===== config.mk =====
export PLATFORM = ihp-sg13g2
export DESIGN_NAME = cdb_arbiter
export DESIGN_NICKNAME = d
export VERILOG_FILES = /design/src/rtl/cdb_arbiter.sv
export SDC_FILE = /design/constraint.sdc
export NUM_CORES = 1
export LEC_CHECK = 0
export BUFFER_PORTS_ARGS = -buffer_cell sg13g2_buf_2
export CAP_MARGIN = 20
export CORE_ASPECT_RATIO = 1.75
export CORE_MARGIN = 20
export CORE_UTILIZATION = 30
export DETAILED_ROUTE_END_ITERATION = 10
export SYNTH_ARGS = -nofsm -noshare
export SYNTH_HDL_FRONTEND = slang
export SYNTH_SLANG_ARGS = --single-unit

===== constraint.sdc =====
create_clock -name clk -period 2.6 [get_ports clk]
set_input_delay 0.26 -clock clk [delete_from_list [all_inputs] [get_ports clk]]
set_output_delay 0.26 -clock clk [all_outputs]
set_load 0.1 [all_outputs]

===== src/rtl/cdb_arbiter.sv =====
// rtl/cdb_arbiter.sv - round-robin result-broadcast arbiter feeding the reservation stations
// Optional zero-tag checking is enabled by defining CDB_ID_CHECK_EN.
module cdb_arbiter #(
    parameter int SOURCES     = 4,
    parameter int RS_ID_WIDTH = 5,
    parameter int DATA_WIDTH  = 32
) (
    input  logic                                  clk,
    input  logic                                  rst,
    input  logic [0:SOURCES-1]                    src_valid,
    output logic [0:SOURCES-1]                    src_ready,
    input  logic [0:SOURCES-1][0:RS_ID_WIDTH-1]   src_rs_id,
    input  logic [0:SOURCES-1][0:DATA_WIDTH-1]    src_value,
    output logic                                  operand_valid,
    output logic [RS_ID_WIDTH-1:0]                update_op_rs_id_out,
    output logic [DATA_WIDTH-1:0]                 update_op_value_out,
    output logic                                  id_error
);

    localparam int PW = (SOURCES > 1) ? $clog2(SOURCES) : 1;

    logic [PW-1:0]          rr_ptr_q, rr_ptr_d;
    logic                   valid_q, valid_d;
    logic [RS_ID_WIDTH-1:0] tag_q, tag_d;
    logic [DATA_WIDTH-1:0]  value_q, value_d;

    logic                   grant_found;
    logic [PW-1:0]          grant_idx;
    logic [PW-1:0]          cand;
    logic                   xfer;
    logic [RS_ID_WIDTH-1:0] win_id;
    logic [DATA_WIDTH-1:0]  win_value;
    logic                   do_broadcast;

    // Scan starting at rr_ptr; the first valid source in rotation order wins.
    always_comb begin
        grant_found = 1'b0;
        grant_idx   = '0;
        cand        = '0;
        for (int k = 0; k < SOURCES; k++) begin
            cand = PW'((int'(rr_ptr_q) + k) % SOURCES);
            if (!grant_found && src_valid[cand]) begin
                grant_found = 1'b1;
                grant_idx   = cand;
            end
        end
    end

    always_comb begin
        src_ready = '0;
        for (int i = 0; i < SOURCES; i++) begin
            src_ready[i] = rst && grant_found && (grant_idx == PW'(i));
        end
    end

    assign xfer      = rst && grant_found;
    assign win_id    = src_rs_id[grant_idx];
    assign win_value = src_value[grant_idx];

`ifdef CDB_ID_CHECK_EN
    logic id_error_q, id_error_d;
    logic win_zero;

    assign win_zero     = (win_id == '0);
    assign do_broadcast = xfer && !win_zero;

    always_comb begin
        id_error_d = id_error_q | (xfer && win_zero);
    end

    always_ff @(posedge clk or negedge rst) begin
        if (!rst) begin
            id_error_q <= 1'b0;
        end else begin
            id_error_q <= id_error_d;
        end
    end

    assign id_error = id_error_q;
`else
    assign do_broadcast = xfer;
    assign id_error     = 1'b0;
`endif

    always_comb begin
        rr_ptr_d = rr_ptr_q;
        valid_d  = do_broadcast;
        tag_d    = tag_q;
        value_d  = value_q;
        if (xfer) begin
            rr_ptr_d = (grant_idx == PW'(SOURCES - 1)) ? '0 : grant_idx + 1'b1;
        end
        // Tag/value hold their last broadcast when nothing (legal) is sent.
        if (do_broadcast) begin
            tag_d   = win_id;
            value_d = win_value;
        end
    end

    always_ff @(posedge clk or negedge rst) begin
        if (!rst) begin
            rr_ptr_q <= '0;
            valid_q  <= 1'b0;
            tag_q    <= '0;
            value_q  <= '0;
        end else begin
            rr_ptr_q <= rr_ptr_d;
            valid_q  <= valid_d;
            tag_q    <= tag_d;
            value_q  <= value_d;
        end
    end

    assign operand_valid       = valid_q;
    assign update_op_rs_id_out = tag_q;
    assign update_op_value_out = value_q;

endmodule


Word-level counts from Yosys, hierarchy flattened
Index checks and enable logic that the tools add are counted.
{"block": "word_totals", "ff_bits": 40, "inputBits": 154, "output_inout_bits": 43, "elab_cells": 60}
{"block": "op_classes", "addsub": 4, "magnitude_cmp": 5, "n_eq_ne": 3, "n_mux": 27, "bitwise_logic": 5, "reduce_logical": 12}
{"operator": "32-bit binary-select mux with 2-bit select", "count": 1}
{"operator": "32-bit 2-to-1 mux", "count": 2}
{"operator": "3-bit >= comparator (second input constant)", "count": 5}
{"operator": "2-bit inverter with 3-bit output", "count": 5}
{"operator": "1-bit 2-to-1 mux", "count": 12}
{"operator": "5-bit binary-select mux with 2-bit select", "count": 1}
{"operator": "2-bit 2-to-1 mux", "count": 5}
{"operator": "5-bit 2-to-1 mux", "count": 2}
{"operator": "1-bit binary-select mux with 2-bit select", "count": 4}
{"operator": "1-bit logical AND", "count": 8}
{"operator": "2-bit by 1-bit adder with 2-bit output (second input constant)", "count": 2}
{"operator": "2-bit adder (second input constant)", "count": 2}
{"operator": "2-bit == test (second input constant)", "count": 2}
{"operator": "1-bit logical NOT", "count": 3}
{"operator": "2-bit by 1-bit == test with 1-bit output (second input constant)", "count": 1}
{"operator": "2-bit logical NOT", "count": 1}

Logic depth before layout (Yosys ltp)
Gate-level depths: netlist of the first run.
{"block": "depth", "ltp_word": 18, "depth_mapped": 9, "ltp_nobuf": 6}

Worst setup path after synthesis of the first run
OpenSTA, ideal clock, no wires.
{"block": "synth_timing", "kind": "input to output", "start": "in src_valid[1] (netlist bit)", "end": "out src_ready[2] (netlist bit)", "arrival_ps": 1454, "setup_slack_ps": 886, "cell_stages": 6, "n_path_buf": 2, "cell_sequence": "buf_2 > or2_1 > a21oi_2 > buf_1 > nor2_1 > nor2_1"}
{"block": "synth_via", "elab_chain_cells": 15, "word_cells_on_any_way": 29, "cone_classes": "eq/ne: 1; mux: 20; reduce/logical: 8"}
{"item": "start: declaration", "line_no": "10", "text": "input logic [0:SOURCES-1] src_valid,"}
{"item": "1-bit binary-select mux with 2-bit select", "line_no": "42", "text": "if (!grant_found && src_valid[cand]) begin"}
{"item": "1-bit 2-to-1 mux (implied by the code) (2 in series)", "line_no": "42"}
{"item": "1-bit 2-to-1 mux", "line_no": "42"}
{"item": "1-bit logical NOT", "line_no": "42"}
{"item": "1-bit logical AND", "line_no": "42"}
{"item": "1-bit 2-to-1 mux", "line_no": "42"}
{"item": "1-bit logical NOT", "line_no": "42"}
{"item": "1-bit logical AND", "line_no": "42"}
{"item": "1-bit 2-to-1 mux", "line_no": "42"}
{"item": "1-bit logical NOT", "line_no": "42"}
{"item": "1-bit logical AND", "line_no": "42"}
{"item": "2-bit 2-to-1 mux or 1-bit 2-to-1 mux (tied branches)", "line_no": "42"}
{"item": "2-bit == test or 1-bit logical AND (tied branches)", "line_no": "52", "text": "src_ready[i] = rst && grant_found && (grant_idx == PW'(i));"}
{"item": "1-bit logical AND (*)", "line_no": "52"}
{"item": "end: declaration", "line_no": "11", "text": "output logic [0:SOURCES-1] src_ready,"}
Every way passes the cells marked *; elsewhere a longest branch is shown, timed or not. The select of a mux whose other input is x is not followed.

Final worst setup path of the first run
{"block": "layout_timing", "start": "reg rr_ptr_q[1]", "end": "out src_ready[1] (netlist bit)"}
{"block": "layout_via", "elab_chain_cells": 16, "word_cells_on_any_way": 36, "cone_classes": "add/sub: 3; eq/ne: 1; mux: 20; bitwise: 4; reduce/logical: 8"}
{"item": "start: declaration", "line_no": "22", "text": "logic [PW-1:0] rr_ptr_q, rr_ptr_d;"}
{"item": "start signal: assignment", "line_no": "107", "text": "rr_ptr_q <= rr_ptr_d;"}
{"item": "branches (longest 15 deep; another with 2-bit by 1-bit adder with 2-bit output)"}
{"item": "1-bit logical AND (*)", "line_no": "52"}
Mark *: on every way between the ends. The select of a mux whose other input is x is not followed.

==> results of run 1 <==
## worst register-to-register path, stage by stage (launching register included)
cell and delay [ps]:
dfrbpq_1 200, buf_1 170, nor2b_2 60, a21o_1 110, a221oi_1 250, buf_1 250, buf_1 250, mux2_1 220
a21o_1 110
## how the worst max path moves through the flow
stage                  from                       to  slack [ps]  cells past startpoint
3_3_place_gp   src_valid[3]  update_op_value_out[26]         820                      8
5_1_grt         rr_ptr_q[1]             src_ready[1]         700                      5
4_1_cts         rr_ptr_q[1]             src_ready[1]         780                      5
2_1_floorplan  src_valid[1]             src_ready[2]         890                      6
6_report        rr_ptr_q[1]             src_ready[1]         800                      5
3_5_place_dp   src_valid[2]  update_op_value_out[22]         730                     11
## cell families after synthesis
group	synth area share [%]
compound gates	28.61
buf+inv	9.916
flops	32.36
mux	11.08
other cells	0.1198
simple gates	17.92
## layout make-up
| type | count | area (um2) |
|---|---|---|
| Timing Repair Buffer | 249 | 2235 |
| Sequential cell | 40 | 1960 |
| Fill cell | 1334 | 11890 |
| Inverter | 5 | 30.84 |
| Clock buffer | 9 | 212.3 |
| Multi-Input combinational cell | 346 | 3489 |
| Tie cell | 1 | 7.258 |
## report_power, final
| group | switching, W | internal, W |
|---|---|---|
| sequential | 0.0000488 | 0.000998 |
| combinational | 0.000858 | 0.000389 |
| clock | 0.000164 | 0.000254 |
| total | 0.00107 | 0.00164 |
## state kept, by name, indices dropped and copies added (netlist names)
| register | flops |
|---|---|
| operand_valid | 1 |
| rr_ptr_q | 2 |
| update_op_value_out | 32 |
| update_op_rs_id_out | 5 |
## through the flow
| step | total power (W) | cell area, um2 | utilization [%] | cells | hold slack (ps) |
|---|---|---|---|---|---|
| floorplan | 0.002020 | 6056 | - | 435 | 298.6 |
| global placement | 0.002282 | 7722 | 38.95 | 641 | 343.8 |
| detailed placement | 0.002302 | 7722 | 38.95 | 641 | 341.0 |
| CTS | 0.002730 | 7934 | 40.02 | 650 | 276.0 |
| global route | 0.002831 | 7934 | 40.02 | 650 | 265.4 |
| finish | 0.002713 | 7934 | 40.02 | 650 | 287.4 |
## cells in the final DEF, fill, tap and decap left out, types with 3 or more instances in the layout
cell / count
dfrbpq_1: 40
a21oi_1: 98
nor2b_1: 16
a221oi_1: 3
buf_1: 53
nor2_1: 66
buf_8: 9
nand2_1: 27
inv_1: 3
a21o_1: 39
o21ai_1: 28
mux2_1: 37
nand2b_1: 18
buf_2: 194
or2_1: 4
## routing by layer
| layer | GRT usage [%] | part of all wire [%] |
|---|---|---|
| Metal2 | 21.16 | 55 |
| Metal3 | 11.59 | 43 |
| Metal5 | 0 | 0 |
| Metal4 | 0.1384 | 2.7 |
==> summary.md, run 1 <==
| Metric | Value |
|---|---|
| Status | completed |
| Cts repair resizes | 0 |
| Max Root-Sink Buffers | 2 |
| Core Region | 0.01983 mm2 |
| Syn-to-layout area delta | 31.01% |
| Final hold vios | 0 |
| Worst path cell trace | buf_1, a21o_1, a221oi_1, and2_1, buf_16 |
| CP Launch Type | flop |
| Setup CP Type | flop to primary output |
| Clk Latency, worst-skew pair | 170 ps |
| Netlist cell types | 26 |
| Clk sinks | 40 |
| Reg2reg start | rr_ptr_q[1] |
| DR pass1 iterations | 4 |
| Share of the synthesized area in the top cell type | 32.36% |
| Worst-case reg-to-reg path depth | 8 |
| Area contributors post-synth | dfrbpq_1 (32%), a21oi_1 (15%), mux2_1 (11%) |
| Metal4 WL | 543 um |
| Cell Pwr Density | 341.9 mW/mm2 |
| DR vias | 3796 |
| Most frequent cells after synthesis | a21oi_1 (98), nor2_1 (66), dfrbpq_1 (40), a21o_1 (39), mux2_1 (37) |
| Peak Freq | 555.9 MHz |
| Pin count of the biggest net entering global routing | 9 |
| Final ANT Viol Nets | 0 |
| Vias per Instance | 5.840 |
| Clock skew | 2.134 ps |
| Syn Inst Count | 435 |
| Leakage | 780.0 nW |
| IO buf count | 195 |
| Max-fanout violation count | 0 |
| Well Taps | 0 |
| First-pass GRT wire length | 28560 um |
| Setup ws final | 801.3 ps |
| Final nets | 806 |
| WL Metal3 | 8469 um |
| CTS Buf Count | 9 |
| Synth area leader | dfrbpq_1 |
| Setup WS pre-CTS | 728.3 ps |
| Max incr delay on CP | 520 ps |
| Crit-path max FO | 8 |
| First DRT Iteration DRCs | 184 |
| Post-synthesis sequential area ratio | 32.36% |
| CP required | 2340 ps |
| Share of layout cells above drive strength 1 | 32.31% |
| R2R setup slack | 860 ps |
| Period minus WS final | 1799 ps |
| GRT Overall Usage | 7.922% |
| CP endpoint kind | primary output |
| Worst-path clk slew | 30 ps |
| Setup TNS | 0 ps |
| Syn nets | 589 |
| Hold-fix buffers, CTS | 0 |
| GRT overflow | 0 |
| Count leader, synth | a21oi_1 |
| DRT Wirelength | 19860 um |
| Max-slew headroom | 75.27% |
| Synthesized area | 0.006056 mm2 |
| Die area | 0.03360 mm2 |
| Setup Buffers After CTS | 0 |
| Max VDD drop | 0.003365 V |
| RSZ-0062 raised after global routing | no |
| CP delay by family, top | compound AO/OA/AOI/OAI gates |
| CTS root buf | buf_8 |
| Max-cap violations | 0 |
| Critical-path top delay cell | a221oi_1 |
| Initial antenna violation count | 0 |
| Row count | 49 |
| WL/cell | 30.55 um |
| H-tree Lvls | 3 |
| Setup-failing EPs final | 0 |
| GPL Wtd Cong | 0.6200 |
| Vias in the first global route | 3874 |
| Crit path DAT | 1540 ps |
| Initial Util | 30.55% |
| Vert. Die Dim | 228.0 um |
| Chip Width | 147.4 um |
| Ys Warns | 1 |
| Flops & latches, synth | 40 |
| Top_reg_cell synth | dfrbpq_1 |
| I/O pin count | 197 |
| Antenna Cells | 0 |
| CTS tree | built |
| Avg Cell Area, Syn | 13.92 um2 |
| DRC | 0 |
| WL Metal2 | 10850 um |
| Final Max Slew Viols | 0 |
| WP buf/inv | 2 |
| DP Wirelength | 17110 um |
| Worst slew pin tran | 620.0 ps |
| Min-delay worst type | input pin to async pin |
| Final period util | 69.18% |
| Critical R2R Capture | update_op_value_out[26] |
Power figures use the tool's default switching activity.
==> run 2, diff against run 1 <==
clock period = 1.5 ns   (was 2.6 ns; I/O delays follow)
==> summary.md, run 2 (synthesized netlist as in run 1, its figures left out) <==
| Metric | Value |
|---|---|
| Well Taps | 0 |
| CP required | 1560 ps |
| GRT overflow | 0 |
| Most frequent cells in the layout | buf_2 (201), a21oi_1 (98), nor2_1 (66) |
| Max-cap violations | 0 |
| Vias in the first global route | 3986 |
| Clock skew | 4.666 ps |
| Initial Util | 30.55% |
| GRT Max-Usage Layer | Metal2 |
| Min-delay worst type | input pin to async pin |
| Antenna Cells | 0 |
| CTS Buf Count | 9 |
| Cell Pwr Density | 583.5 mW/mm2 |
| Status | completed |
| RSZ-0062 raised after global routing | no |
| Crit-path max FO | 8 |
| Hold-fix buffers, CTS | 0 |
| DP Wirelength | 17530 um |
| Die area | 0.03360 mm2 |
| Max Root-Sink Buffers | 2 |
| Commonest non-fill, non-tap cell in the layout | buf_2 |
| I/O pin count | 197 |
| First-pass GRT wire length | 30070 um |
| R2R setup slack | 100 ps |
| DRT Wirelength | 20620 um |
| Syn-to-layout area delta | 36.31% |
| Final Max Slew Viols | 0 |
| H-tree Lvls | 3 |
| Final nets | 827 |
| Period minus WS final | 1405 ps |
| Internal | 0.002914 W |
| Multi-input gate area | 0.003489 mm2 |
| Row count | 49 |
| Final ANT Viol Nets | 0 |
| Seq pwr share | 37.8% |
| Initial antenna violation count | 0 |
| Chip Width | 147.4 um |
| Filler cell count | 1324 |
| GRT Overall Usage | 8.387% |
| Combinational power share | 46.8% |
| Metal2 Use GR | 22.05% |
| Net Switching | 0.001902 W |
| Peak Freq | 711.8 MHz |
| Worst-path clk slew | 30 ps |
| Share of layout cells above drive strength 1 | 33.53% |
| Setup CP Type | flop to flop |
| Critical-path top delay cell | dfrbpq_1 |
| Largest register FFs | 32 |
| Fin area | 0.008256 mm2 |
| Clock share of power | 15.4% |
| Placed cell areas | 0.008038 mm2 |
| Setup ws final | 95.03 ps |
| First DRT Iteration DRCs | 226 |
| Core Region | 0.01983 mm2 |
| DR pass1 iterations | 4 |
| CTS root buf | buf_8 |
| Setup WS pre-CTS | -54.44 ps |
| Clk sinks | 40 |
| DRC | 0 |
| GPL Wtd Cong | 0.6106 |
| Max-slew headroom | 89.24% |
| Register area | 0.001960 mm2 |
| Pin count of the biggest net entering global routing | 9 |
| Final hold vios | 0 |
| Max-fanout violation count | 0 |
| Vias per Instance | 5.842 |
| WL/cell | 30.72 um |
| Switching Share | 39.48% |
| Routing usage on Metal3 | 12.15% |
| CP endpoint kind | flop |
| CTS tree | built |
| Max VDD drop | 0.01024 V |
| Critical R2R Capture | update_op_value_out[5] |
| IO buf count | 195 |
| Leakage | 763.8 nW |
| Setup Buffers After CTS | 0 |
| Max incr delay on CP | 240 ps |
| Worst-case reg-to-reg path depth | 8 |
| DR vias | 3920 |
| Clk Latency, worst-skew pair | 180 ps |
| Crit path DAT | 1470 ps |
| CP Launch Type | flop |
| Worst path cell trace | nor2b_2, a21o_1, a221oi_1, buf_8, buf_2, buf_2, mux2_1, a21o_1 |
| Metal4 Use GR | 0.6505% |
| Vert. Die Dim | 228.0 um |
| Worst slew pin tran | 269.7 ps |
| Final period util | 93.66% |
| Setup-failing EPs final | 0 |
| Reg2reg start | rr_ptr_q[1] |
-- run 2: cell types whose count changed in the layout (fill, tap and decap cells not counted), sizes merged --
cell / delta
buf: +21
-- run 2: cell type report --
type                    instances  share of cell area [%]
repair buffers                270                   30.97
multi-input cells             346                   42.26
inverters                       5                  0.3736
clock buffers                   9                   2.571
flip-flops and latches         40                   23.74
tie cells                       1                 0.08791
-- run 2: worst max path at each step --
stage / from / to / slack (ps) / cells past startpoint
6_report: rr_ptr_q[1] / update_op_value_out[5] / 100 / 8
4_1_cts: rr_ptr_q[1] / update_op_value_out[20] / 30 / 8
5_1_grt: rr_ptr_q[1] / update_op_value_out[22] / 2 / 8
2_1_floorplan: rr_ptr_q[1] / src_ready[2] / 3 / 6
3_5_place_dp: src_valid[3] / update_op_value_out[22] / -50 / 9
3_3_place_gp: src_valid[3] / update_op_value_out[20] / 70 / 9
-- run 2: critical path, delay by kind of cell, from the launching register on --
kind | cells | cell delay [ps]
compound gates | 3 | 430
buf+inv | 3 | 370
flops | 1 | 240
mux | 1 | 190
simple gates | 1 | 60
-- run 2: timing repair --
| item | 4_1_cts | 5_1_grt |
|---|---|---|
| endpoints found under the setup margin | 3 | 9 |
| pin swaps | 0 | 1 |
| cloned | 0 | 0 |
| gates resized for setup | 1 | 2 |
-- run 2: power by group through the flow --
stage                     clock [W]  combinational [W]  sequential, W
final                      0.000742            0.00225        0.00182
after detailed placement          0            0.00225        0.00183
after global routing       0.000807            0.00239        0.00184
after floorplan                   0           0.000875        0.00263
after CTS                  0.000766            0.00226        0.00182
after global placement            0            0.00221        0.00182
-- run 2: metrics by stage --
stage | total power [W] | hold WS, ps | std cells | util [%] | TNS, ps
floorplan | 0.003501 | 247.0 | 435 | - | 0
global placement | 0.004036 | 343.7 | 660 | 40.47 | 0
detailed placement | 0.004081 | 347.6 | 662 | 40.54 | -338.9
CTS | 0.004842 | 185.4 | 671 | 41.62 | 0
global route | 0.005031 | 174.4 | 671 | 41.64 | 0
finish | 0.004817 | 196.2 | 671 | 41.64 | 0
-- run 2: layer usage --
metal	vias to the layer above	share of wire, %	wire, um
Metal1	2001	-	-
Metal2	1790	53	10940
Metal3	127	42	8689
Metal4	2	4.6	955
Metal5	-	0.14	29
==> run 3, diff against run 2 <==
--- a/constraint.sdc
+++ b/constraint.sdc
@@ -3,2 +3,2 @@
 set_output_delay 0.15 -clock clk [all_outputs]
-set_load 0.1 [all_outputs]
+set_load 0.02 [all_outputs]
==> summary.md, run 3 (synthesized netlist as in run 1, its figures left out) <==
| Metric | Value |
|---|---|
| Setup CP Type | flop to flop |
| GRT Overall Usage | 8.078% |
| Clk sinks | 40 |
| CP Launch Type | flop |
| Well Taps | 0 |
| Max-fanout violation count | 0 |
| Final Max Slew Viols | 0 |
| Final hold vios | 0 |
| Syn-to-layout area delta | 32.00% |
| H-tree Lvls | 3 |
| Metal4 WL | 532 um |
| GRT overflow | 0 |
| Worst hold path stage count | 4 |
| Most frequent cells in the layout | buf_2 (206), a21oi_1 (98), nor2_1 (66) |
| Max-cap violations | 0 |
| CP required | 1560 ps |
| Clock share of power | 18.2% |
| Switching Share | 28.54% |
| Fin area | 0.007994 mm2 |
| Worst-case reg-to-reg path depth | 7 |
| Vias per Instance | 5.719 |
| Initial antenna violation count | 0 |
| Clk Latency, worst-skew pair | 170 ps |
| Cell Pwr Density | 502.4 mW/mm2 |
| Antenna Cells | 0 |
| Core Region | 0.01983 mm2 |
| First DRT Iteration DRCs | 163 |
| Placed cell areas | 0.007766 mm2 |
| Final period util | 92.77% |
| Clock skew | 2.463 ps |
| WL Metal3 | 8504 um |
| Critical R2R Capture | update_op_value_out[21] |
| Max-slew headroom | 89.60% |
| Power Total | 0.004016 W |
| Net Switching | 0.001146 W |
| Peak Freq | 718.6 MHz |
| Filler cell count | 1348 |
| Share of layout cells above drive strength 1 | 34.04% |
| Initial Util | 30.55% |
| Setup TNS | 0 ps |
| Worst Setup SP | rr_ptr_q[1] |
| Chip Width | 147.4 um |
| DR vias | 3763 |
| Seq pwr share | 45.3% |
| Commonest non-fill, non-tap cell in the layout | buf_2 |
| Crit path DAT | 1450 ps |
| Vert. Die Dim | 228.0 um |
| DRT Wirelength | 20020 um |
| Vias in the first global route | 3940 |
| IO buf count | 195 |
| Max Root-Sink Buffers | 2 |
| Reg2reg start | rr_ptr_q[1] |
| Hold Crit Endpoint | update_op_value_out[19] |
| I/O pin count | 197 |
| Pin count of the biggest net entering global routing | 9 |
| DP Wirelength | 17060 um |
| RSZ-0062 raised after global routing | no |
| Hold-fix buffers, CTS | 0 |
| CTS root buf | buf_8 |
| CTS tree | built |
| Die area | 0.03360 mm2 |
| Crit-path max FO | 8 |
| DRC | 0 |
| R2R setup slack | 110 ps |
| Row count | 49 |
| Worst-path clk slew | 30 ps |
| Final ANT Viol Nets | 0 |
| Max VDD drop | 0.009740 V |
| Hold Crit Start | src_value[115] |
| DR pass1 iterations | 4 |
| Status | completed |
| WL Metal2 | 10990 um |
| Combinational power share | 36.5% |
| Period minus WS final | 1392 ps |
| GPL Wtd Cong | 0.6249 |
| First-pass GRT wire length | 29270 um |
| Min-delay worst type | input pin to flop |
| Internal | 0.002869 W |
| WL/cell | 30.43 um |
| Final nets | 814 |
| CTS Buf Count | 9 |
| Setup-failing EPs final | 0 |
| CP endpoint kind | flop |
| Largest register FFs | 32 |
| Leakage | 769.8 nW |
| Worst slew pin tran | 260.8 ps |
run 3: changes by cell type in the layout (fill, tap and decap cells not counted), sizes merged:
| cell | change |
|---|---|
| buf | -13 |
run 3: final cells by class:
class,count,area [um2],share of cell area (%)
Timing Repair Buffer,257,2295,28.71
Sequential cell,40,1960,24.51
Clock buffer,9,212.3,2.655
Tie cell,1,7.258,0.09079
Inverter,5,30.84,0.3858
Multi-Input combinational cell,346,3489,43.65
run 3: per-layer routing:
metal   part of all wire [%]  track usage (%)
Metal2                    55            21.44
Metal3                    42            12.01
Metal4                   2.7          0.02768
Metal5                     0                0
run 3: worst max path at each step:
stage,end,slack (ps),cells past startpoint
floorplan,update_op_value_out[17],300,9
global placement,update_op_value_out[21],110,8
detailed placement,update_op_value_out[10],0.4,9
CTS,src_ready[3],60,5
global route,src_ready[0],10,8
finish,update_op_value_out[21],110,7
run 3: what timing repair did:
action | in CTS | in global routing
resized for setup | 0 | 1
setup buffers | 0 | 2
setup endpoints to repair | 0 | 2
run 3: power groups by stage:
stage | clock network [W] | registers (W) | logic [W]
after floorplan | 0 | 0.00195 | 0.000843
after global placement | 0 | 0.00182 | 0.00144
after detailed placement | 0 | 0.00183 | 0.00147
after CTS | 0.000758 | 0.00182 | 0.00147
after global routing | 0.000799 | 0.00183 | 0.00160
final | 0.000730 | 0.00182 | 0.00147
run 3: per-stage QoR:
stage / setup slack (ps) / instances / util [%] / hold slack [ps]
2_1_floorplan: 302.2 / 435 / - / 247.0
3_3_place_gp: 109.4 / 646 / 39.13 / 333.7
3_5_place_dp: 0.4274 / 647 / 39.17 / 343.6
4_1_cts: 58.71 / 656 / 40.24 / 211.0
5_1_grt: 13.71 / 658 / 40.32 / 217.2
6_report: 108.5 / 658 / 40.32 / 228.5
run 3: critical path, cell delays in order, from the launching register on:
cell and delay (ps):
dfrbpq_1 260, nor2b_2 60, a21o_1 110, a221oi_1 230
buf_2 220, buf_8 120, mux2_1 160, a21o_1 110
